==> src/rtl/conversor_bin_bcd_seq_if.sv <==
// conversor_bin_bcd_seq_if: start/busy/done handshake and data path of the BCD converter.
interface conversor_bin_bcd_seq_if #(parameter int LARGURA = 8, parameter int DIGITOS = 3);
  logic inicio;
  logic [LARGURA-1:0] entrada;
  logic ocupado;
  logic pronto;
  logic [4*DIGITOS-1:0] bcd;
  modport master(output inicio, entrada, input ocupado, pronto, bcd);
  modport slave(input inicio, entrada, output ocupado, pronto, bcd);
endinterface

==> src/rtl/conversor_bin_bcd_seq.sv <==
// conversor_bin_bcd_seq: double-dabble binary to BCD, one bit per clock.
module conversor_bin_bcd_seq #(
  parameter int LARGURA = 8,
  parameter int DIGITOS = 3
) (
  input logic clk,
  input logic reset,
  conversor_bin_bcd_seq_if.slave bus
);
  localparam int CW = $clog2(LARGURA + 1);
  typedef enum logic {OCIOSO, CONVERTE} estado_t;
  estado_t r_estado, w_prox;
  logic [LARGURA-1:0] r_bin_sr;
  logic [4*DIGITOS-1:0] r_bcd_sr, r_bcd, w_adj, w_bcd_nxt;
  logic [CW-1:0] r_cnt;
  logic r_pronto, w_aceita, w_ultimo;
  for (genvar g = 0; g < DIGITOS; g++) begin : g_adj
    assign w_adj[4*g +: 4] = (r_bcd_sr[4*g +: 4] >= 4'd5) ? r_bcd_sr[4*g +: 4] + 4'd3 : r_bcd_sr[4*g +: 4];
  end
  // adjusted digits shifted left, taking the next binary MSB into the units digit
  assign w_bcd_nxt = {w_adj[4*DIGITOS-2:0], r_bin_sr[LARGURA-1]};
  always_comb begin
    w_aceita = (r_estado == OCIOSO) && bus.inicio;
    w_ultimo = (r_estado == CONVERTE) && (r_cnt == CW'(1));
    w_prox = w_aceita ? CONVERTE : w_ultimo ? OCIOSO : r_estado;
  end
  always_ff @(posedge clk)
    if (reset) r_estado <= OCIOSO;
    else r_estado <= w_prox;
  always_ff @(posedge clk) begin
    if (reset) begin
      r_bin_sr <= '0;
      r_bcd_sr <= '0;
      r_cnt <= '0;
      r_bcd <= '0;
      r_pronto <= 1'b0;
    end else begin
      r_pronto <= w_ultimo;
      if (w_aceita) begin
        r_bin_sr <= bus.entrada;
        r_bcd_sr <= '0;
        r_cnt <= CW'(LARGURA);
      end else if (r_estado == CONVERTE) begin
        r_bcd_sr <= w_bcd_nxt;
        r_bin_sr <= {r_bin_sr[LARGURA-2:0], 1'b0};
        r_cnt <= r_cnt - 1'b1;
      end
      if (w_ultimo) r_bcd <= w_bcd_nxt;
    end
  end
  assign bus.ocupado = (r_estado != OCIOSO);
  assign bus.pronto = r_pronto;
  assign bus.bcd = r_bcd;
endmodule

==> src/flat_wrapper.sv <==
// flat-port wrapper written by rule: the top's interface ports become plain ports
module conversor_bin_bcd_seq_flat 
#(
  parameter int LARGURA = 8,
  parameter int DIGITOS = 3
)
  (clk, reset, bus_inicio, bus_entrada, bus_ocupado, bus_pronto, bus_bcd);
  conversor_bin_bcd_seq_if #(.LARGURA(LARGURA), .DIGITOS(DIGITOS)) bus_i ();
  input logic clk;
  input logic reset;
  input wire logic [$bits(bus_i.inicio)-1:0] bus_inicio;
  input wire logic [$bits(bus_i.entrada)-1:0] bus_entrada;
  output wire logic [$bits(bus_i.ocupado)-1:0] bus_ocupado;
  output wire logic [$bits(bus_i.pronto)-1:0] bus_pronto;
  output wire logic [$bits(bus_i.bcd)-1:0] bus_bcd;
  assign bus_i.inicio = bus_inicio;
  assign bus_i.entrada = bus_entrada;
  assign bus_ocupado = bus_i.ocupado;
  assign bus_pronto = bus_i.pronto;
  assign bus_bcd = bus_i.bcd;
  conversor_bin_bcd_seq #(.LARGURA(LARGURA), .DIGITOS(DIGITOS)) u_core (.clk(clk), .reset(reset), .bus(bus_i));
endmodule
==> config.mk <==
export PLATFORM = ihp-sg13g2
export DESIGN_NAME = conversor_bin_bcd_seq_flat
export DESIGN_NICKNAME = d
export VERILOG_FILES = /design/src/rtl/conversor_bin_bcd_seq_if.sv /design/src/rtl/conversor_bin_bcd_seq.sv /design/src/flat_wrapper.sv
export SDC_FILE = /design/constraint.sdc
export NUM_CORES = 1
export LEC_CHECK = 0
export BUFFER_PORTS_ARGS = -buffer_cell sg13g2_buf_2
export CORE_ASPECT_RATIO = 1.25
export CORE_MARGIN = 20
export CORE_UTILIZATION = 30
export DETAILED_ROUTE_END_ITERATION = 7
export SYNTH_ARGS = -nofsm -noshare
export SYNTH_HDL_FRONTEND = slang
export SYNTH_SLANG_ARGS = --single-unit
==> constraint.sdc <==
create_clock -name clk -period 1 [get_ports clk]
set_input_delay 0.15 -clock clk [delete_from_list [all_inputs] [get_ports clk]]
set_output_delay 0.15 -clock clk [all_outputs]
set_load 0.1 [all_outputs]
==> flow_metrics.env, run 1 <==
export IMPL_fin_ws_ns=0.101
export IMPL_path_delay_family="buffers and inverters"
export IMPL_clk_latency_ns=0.23
export IMPL_crit_start="u_core.bus.ocupado$_SDFFE_PP0P_"
export IMPL_skew_ns=0.00431
export IMPL_crit_end="u_core.r_bcd_sr[1]$_SDFFE_PP0P_"
export IMPL_slew_headroom_pct=91.3
export IMPL_globalRouteOverflowTotal=0
export IMPL_clock_sinks=38
export IMPL_worstReg2RegStart="u_core.bus.ocupado$_SDFFE_PP0P_"
export IMPL_status="finished clean"
export IMPL_clk_pin_slew_ns=0.04
export IMPL_core_area_um2=11300
export IMPL_die_y_um=161
export IMPL_crit_top_cell="buf_1"
export IMPL_ys_ff_latch=38
export IMPL_cts_setup_buffers=0
export IMPL_synthTopCellsByArea="dfrbpq_1 (53%), mux2_1 (5.2%), o21ai_1 (4.9%)"
export IMPL_grt_total_usage_pct=3.84
export IMPL_port_buffers=24
export IMPL_finish_utilization_pct=37.2
export IMPL_num_tap_cells=0
export IMPL_worstPathMaxFanout=8
export IMPL_dr_pass1_iters=4
export IMPL_cts_resized=2
export IMPL_cap_viol_max_count=0
export IMPL_slowest_delay_ns=0.22
export IMPL_htreeDepth=3
export IMPL_grt_max_degree=9
export IMPL_yosysUniqueCellTypes=29
export IMPL_netlist_area_leader_share_pct=52.9
export IMPL_reg2reg_depth=5
export IMPL_die_area_um2=22000
export IMPL_syn_cell_area_um2=3520
export IMPL_drive_gt1_share_pct=16.3
export IMPL_p_total_uw=3150
export IMPL_synth_comb_area_leader="simple AND/OR/NAND/NOR gates"
export IMPL_hold_viol_final=0
export IMPL_synth_compound_area_share_pct=15.3
export IMPL_gp_congestion=0.482
export IMPL_cts_tree="built"
export IMPL_wl_mm=5.72
export IMPL_postCtsHoldBufs=0
export IMPL_rows=31
export IMPL_hpwl_mm=4.37
export IMPL_first_global_vias=1578
export IMPL_vias=1513
export IMPL_final_cell_mix="tiehi (38), dfrbpq_1 (37), buf_2 (25)"
export IMPL_antenna_found_initial=0
export IMPL_via_per_inst=5.24
export IMPL_cp_required_ns=1.11
export IMPL_area_growth_pct=19.6
export IMPL_placed_area_um2=4000
export IMPL_rsz0062_at_grt="false"
export IMPL_crit_path_end_kind="register"
export IMPL_wl_per_cell_um=19.8
export IMPL_rrSetupSlack_ns=0.10
export IMPL_cts_buffer_depth=2
export IMPL_dp_slack_ns=0.0856
export IMPL_ant_nets=0
export IMPL_drv_fanout=0
export IMPL_ys_warn_count=1
export IMPL_grt_pass1_wl_mm=9.37
export IMPL_drv_slew=0
export IMPL_path_depth=5
export IMPL_power_density_nw_per_um2=750
export IMPL_min_path_type="in2reg"
export IMPL_synth_xor_area_share_pct=2.06
export IMPL_yosysSeqAreaShare_pct=52.9
export IMPL_layout_min_cycle_time_ns=0.899
export IMPL_diodes=0
export IMPL_crit_buf_inv=2
export IMPL_syn_area_per_cell_um2=16.7
export IMPL_ir_worst_vdd_v=0.00584
export IMPL_cts_root_buf="buf_4"
export IMPL_arrival_ns=1.01
export IMPL_layout_cells_most_common="tiehi"
export IMPL_die_w_um=137
export IMPL_start_util_pct=31.1
export IMPL_drc=0
export IMPL_ios=25
export IMPL_criticalPathCategory="reg2reg"
export IMPL_fmax_mhz=1110
export IMPL_critPathSlowestCell="dfrbpq_2"
export IMPL_cts_inserted_buffers=9
export IMPL_fin_crit_sh_pct=89.9
export IMPL_r2r_end="u_core.r_bcd_sr[1]$_SDFFE_PP0P_"
export IMPL_syn_inst=210
export IMPL_tns_ns=0
export IMPL_muxShareOfSynthArea_pct=5.16
export IMPL_p_leak_uw=0.451
export IMPL_cp_start_kind="register"
export IMPL_drt_iter0_markers=92
export IMPL_synth_simple_area_share_pct=18.0
export IMPL_layout_nets=295
export IMPL_fin_area_um2=4200
export IMPL_setup_viol=0
export IMPL_path_cells="buf_1, buf_1, o21ai_1, a22oi_1, nor2_1"
export IMPL_worst_slew_pin_slew_ns=0.218
export IMPL_yosysTopAreaCell="dfrbpq_1"
-- layer usage --
metal   wire length (um)  GRT usage (%)  vias up
Metal2              3370           10.6      650
Metal4                99              0        0
Metal5                 0              0        -
Metal3              2250           5.50       18
Metal1                 -              -      845
-- worst reg2reg max path: cells and delay by family (launching register included) --
kind | cells | stage delay [ns]
flops | 1 | 0.22
simple gates | 1 | 0.04
buf+inv | 2 | 0.32
compound gates | 2 | 0.19
-- flip-flops by register name, indices dropped and copies added, names as in the netlist --
signal              flops
u_core.r_cnt            4
u_core.bus.pronto       1
u_core.r_bcd_sr        12
u_core.bus.ocupado      1
u_core.r_bin_sr         8
u_core.bus.bcd         12
-- cell families (layout without fill, tap and decap cells) --
family	count (synthesis)	after routing
buffers and inverters	28	70
and+or+nand+nor	75	75
AOI/OAI and AO/OA	53	53
muxes	10	10
other	1	38
xor gates and xnor gates	5	5
DFF	38	38
-- cells in the mapped netlist --
master     n
a21o_1     9
a21oi_1   16
a21oi_2    1
a221oi_1   1
a22oi_1    7
and2_1     3
and3_1     3
buf_1      5
buf_2      3
buf_4      2
buf_8      1
dfrbpq_1  38
inv_1     15
inv_2      1
inv_8      1
mux2_1    10
nand2_1   19
nand2b_1   3
nand2b_2   1
nor2_1    23
nor2_2     4
nor2b_1    5
nor3_1     7
o21ai_1   19
or2_1      6
or4_1      1
tiehi      1
xnor2_1    3
xor2_1     2
-- how the worst min path moves through the flow --
stage	from	depth (start not counted)	end	slack (ns)
floorplan	u_core.r_bin_sr[7]$_SDFFE_PP0P_	2	u_core.bus.bcd[0]$_SDFFE_PP0P_	0.27
global placement	u_core.r_bin_sr[3]$_SDFFE_PP0P_	2	u_core.r_bin_sr[4]$_SDFFE_PP0P_	0.28
detailed placement	u_core.bus.bcd[6]$_SDFFE_PP0P_	2	u_core.bus.bcd[6]$_SDFFE_PP0P_	0.29
CTS	reset	2	u_core.r_cnt[3]$_SDFFE_PP0P_	0.08
global route	reset	2	u_core.r_cnt[3]$_SDFFE_PP0P_	0.07
finish	reset	2	u_core.r_cnt[3]$_SDFFE_PP0P_	0.08
-- power breakdown --
part           internal, uW  switching [uW]  total (uW)
clock                   392             368         760
combinational           106             143         249
sequential             2120            29.0        2150
-- metrics by stage --
stage / hold WS (ns) / instances
3_5_place_dp: 0.290 / 273
4_1_cts: 0.0835 / 289
2_1_floorplan: 0.271 / 247
3_3_place_gp: 0.285 / 273
6_report: 0.0806 / 289
5_1_grt: 0.0741 / 289
-- area by class of cell --
cell class                 count  area [um^2]
clock buffer                  14          167
clock inverter                 2         10.9
fill                         761         7100
inverter                      17          107
multi-input combinational    143         1430
sequential                    38         1860
tie                           38          276
timing repair buffer          37          354
Power figures use the tool's default switching activity.
==> run 2: changes to the inputs <==
--- a/config.mk
+++ b/config.mk
@@ -9,6 +9,7 @@
 export CORE_ASPECT_RATIO = 1.25
 export CORE_MARGIN = 20
 export CORE_UTILIZATION = 30
+export CTS_BUF_LIST = sg13g2_buf_16
 export DETAILED_ROUTE_END_ITERATION = 7
 export SYNTH_ARGS = -nofsm -noshare
 export SYNTH_HDL_FRONTEND = slang
==> flow_metrics.env, run 2 (same netlist as run 1, synthesis figures left out) <==
export IMPL_grt_max_degree=9
export IMPL_rsz0062_at_grt="false"
export IMPL_diodes=0
export IMPL_worst_slew_pin_slew_ns=0.218
export IMPL_first_global_vias=1589
export IMPL_layout_min_cycle_time_ns=0.923
export IMPL_status="finished clean"
export IMPL_layout_cells_most_common="tiehi"
export IMPL_via_per_inst=5.22
export IMPL_dp_slack_ns=0.0856
export IMPL_ant_nets=0
export IMPL_setup_viol=0
export IMPL_gp_congestion=0.482
export IMPL_htreeDepth=3
export IMPL_cts_setup_buffers=0
export IMPL_finish_utilization_pct=39.4
export IMPL_grt_total_usage_pct=3.95
export IMPL_fin_area_um2=4460
export IMPL_cts_tree="built"
export IMPL_hold_depth=2
export IMPL_skew_ns=0.00575
export IMPL_r2r_end="u_core.bus.bcd[1]$_SDFFE_PP0P_"
export IMPL_slew_headroom_pct=91.3
export IMPL_min_to="u_core.r_cnt[3]$_SDFFE_PP0P_"
export IMPL_layout_nets=295
export IMPL_min_path_type="in2reg"
export IMPL_die_y_um=161
export IMPL_area_growth_pct=26.8
export IMPL_cap_viol_max_count=0
export IMPL_clock_sinks=38
export IMPL_hold_viol_final=0
export IMPL_metal4_length_um=118
export IMPL_ios=25
export IMPL_vias=1508
export IMPL_cts_inserted_buffers=9
export IMPL_antenna_found_initial=0
export IMPL_rrSetupSlack_ns=0.09
export IMPL_drive_gt1_share_pct=16.3
export IMPL_drv_fanout=0
export IMPL_final_cell_mix="tiehi (38), dfrbpq_1 (37), buf_2 (26)"
export IMPL_cp_start_kind="register"
export IMPL_dr_pass1_iters=4
export IMPL_ir_worst_vdd_v=0.00765
export IMPL_start_util_pct=31.1
export IMPL_clk_latency_ns=0.16
export IMPL_criticalPathCategory="reg2out"
export IMPL_fin_ws_ns=0.0770
export IMPL_fin_crit_sh_pct=92.3
export IMPL_stdcell_count=289
export IMPL_grt_pass1_wl_mm=9.53
export IMPL_arrival_ns=0.77
export IMPL_p_leak_uw=0.444
export IMPL_worstPathMaxFanout=8
export IMPL_die_area_um2=22000
export IMPL_drv_slew=0
export IMPL_placed_cells=273
export IMPL_cts_resized=0
export IMPL_clk_pin_slew_ns=0.02
export IMPL_postCtsHoldBufs=0
export IMPL_worstReg2RegStart="u_core.r_cnt[1]$_SDFFE_PP0P_"
export IMPL_num_tap_cells=0
export IMPL_port_buffers=24
export IMPL_drt_iter0_markers=97
export IMPL_hp_start="reset"
export IMPL_wl_per_cell_um=20.1
export IMPL_reg2reg_depth=5
export IMPL_dr_wl_metal3_mm=2.30
export IMPL_cts_buffer_depth=2
export IMPL_die_w_um=137
export IMPL_placed_area_um2=4000
export IMPL_cp_required_ns=0.85
export IMPL_cts_root_buf="buf_16"
export IMPL_tns_ns=0
export IMPL_drc=0
export IMPL_power_density_nw_per_um2=955
export IMPL_wl_metal2_mm=3.40
export IMPL_rows=31
export IMPL_globalRouteOverflowTotal=0
export IMPL_hpwl_mm=4.37
export IMPL_crit_path_end_kind="output pin"
export IMPL_wl_mm=5.82
export IMPL_core_area_um2=11300
export IMPL_fmax_mhz=1080
run 2: changes by cell type in the layout (fill, tap and decap cells not counted):
| cell | change |
|---|---|
| buf_16 | +9 |
| buf_4 | -9 |
| buf_1 | -5 |
| inv_1 | +5 |
| buf_2 | +1 |
| buf_8 | -1 |
run 2: worst max-delay path by stage:
stage | from | end
floorplan | u_core.bus.ocupado$_SDFFE_PP0P_ | u_core.bus.bcd[10]$_SDFFE_PP0P_
global placement | u_core.r_cnt[1]$_SDFFE_PP0P_ | u_core.bus.bcd[1]$_SDFFE_PP0P_
detailed placement | u_core.r_cnt[1]$_SDFFE_PP0P_ | u_core.bus.bcd[1]$_SDFFE_PP0P_
CTS | u_core.bus.ocupado$_SDFFE_PP0P_ | bus_ocupado
global route | u_core.bus.ocupado$_SDFFE_PP0P_ | bus_ocupado
finish | u_core.bus.ocupado$_SDFFE_PP0P_ | bus_ocupado
run 2: metrics by stage:
stage | hold slack [ns] | total power [uW]
global route | 0.145 | 4410
finish | 0.152 | 4260
global placement | 0.285 | 2410
detailed placement | 0.290 | 2410
floorplan | 0.271 | 2360
CTS | 0.152 | 4290
run 2: layer usage:
metal   share of wire (%)  global-route usage (%)
Metal2                 58                    10.8
Metal3                 40                    5.73
Metal4                2.0                       0
Metal5                  0                       0
run 2: worst max-delay path, cell delays in order, from the launching register on:
cell      delay [ns]
dfrbpq_2        0.21
buf_1           0.18
buf_4           0.22
run 2: cell type report:
| class | instances | area [um^2] |
|---|---|---|
| clock inverter | 7 | 38.1 |
| inverter | 17 | 107 |
| fill | 743 | 6850 |
| sequential | 38 | 1860 |
| clock buffer | 9 | 408 |
| timing repair buffer | 37 | 339 |
| tie | 38 | 276 |
| multi-input combinational | 143 | 1430 |
run 2: power by group:
group	switching (uW)	internal [uW]
clock	528	1330
sequential	28.9	2130
combinational	143	103
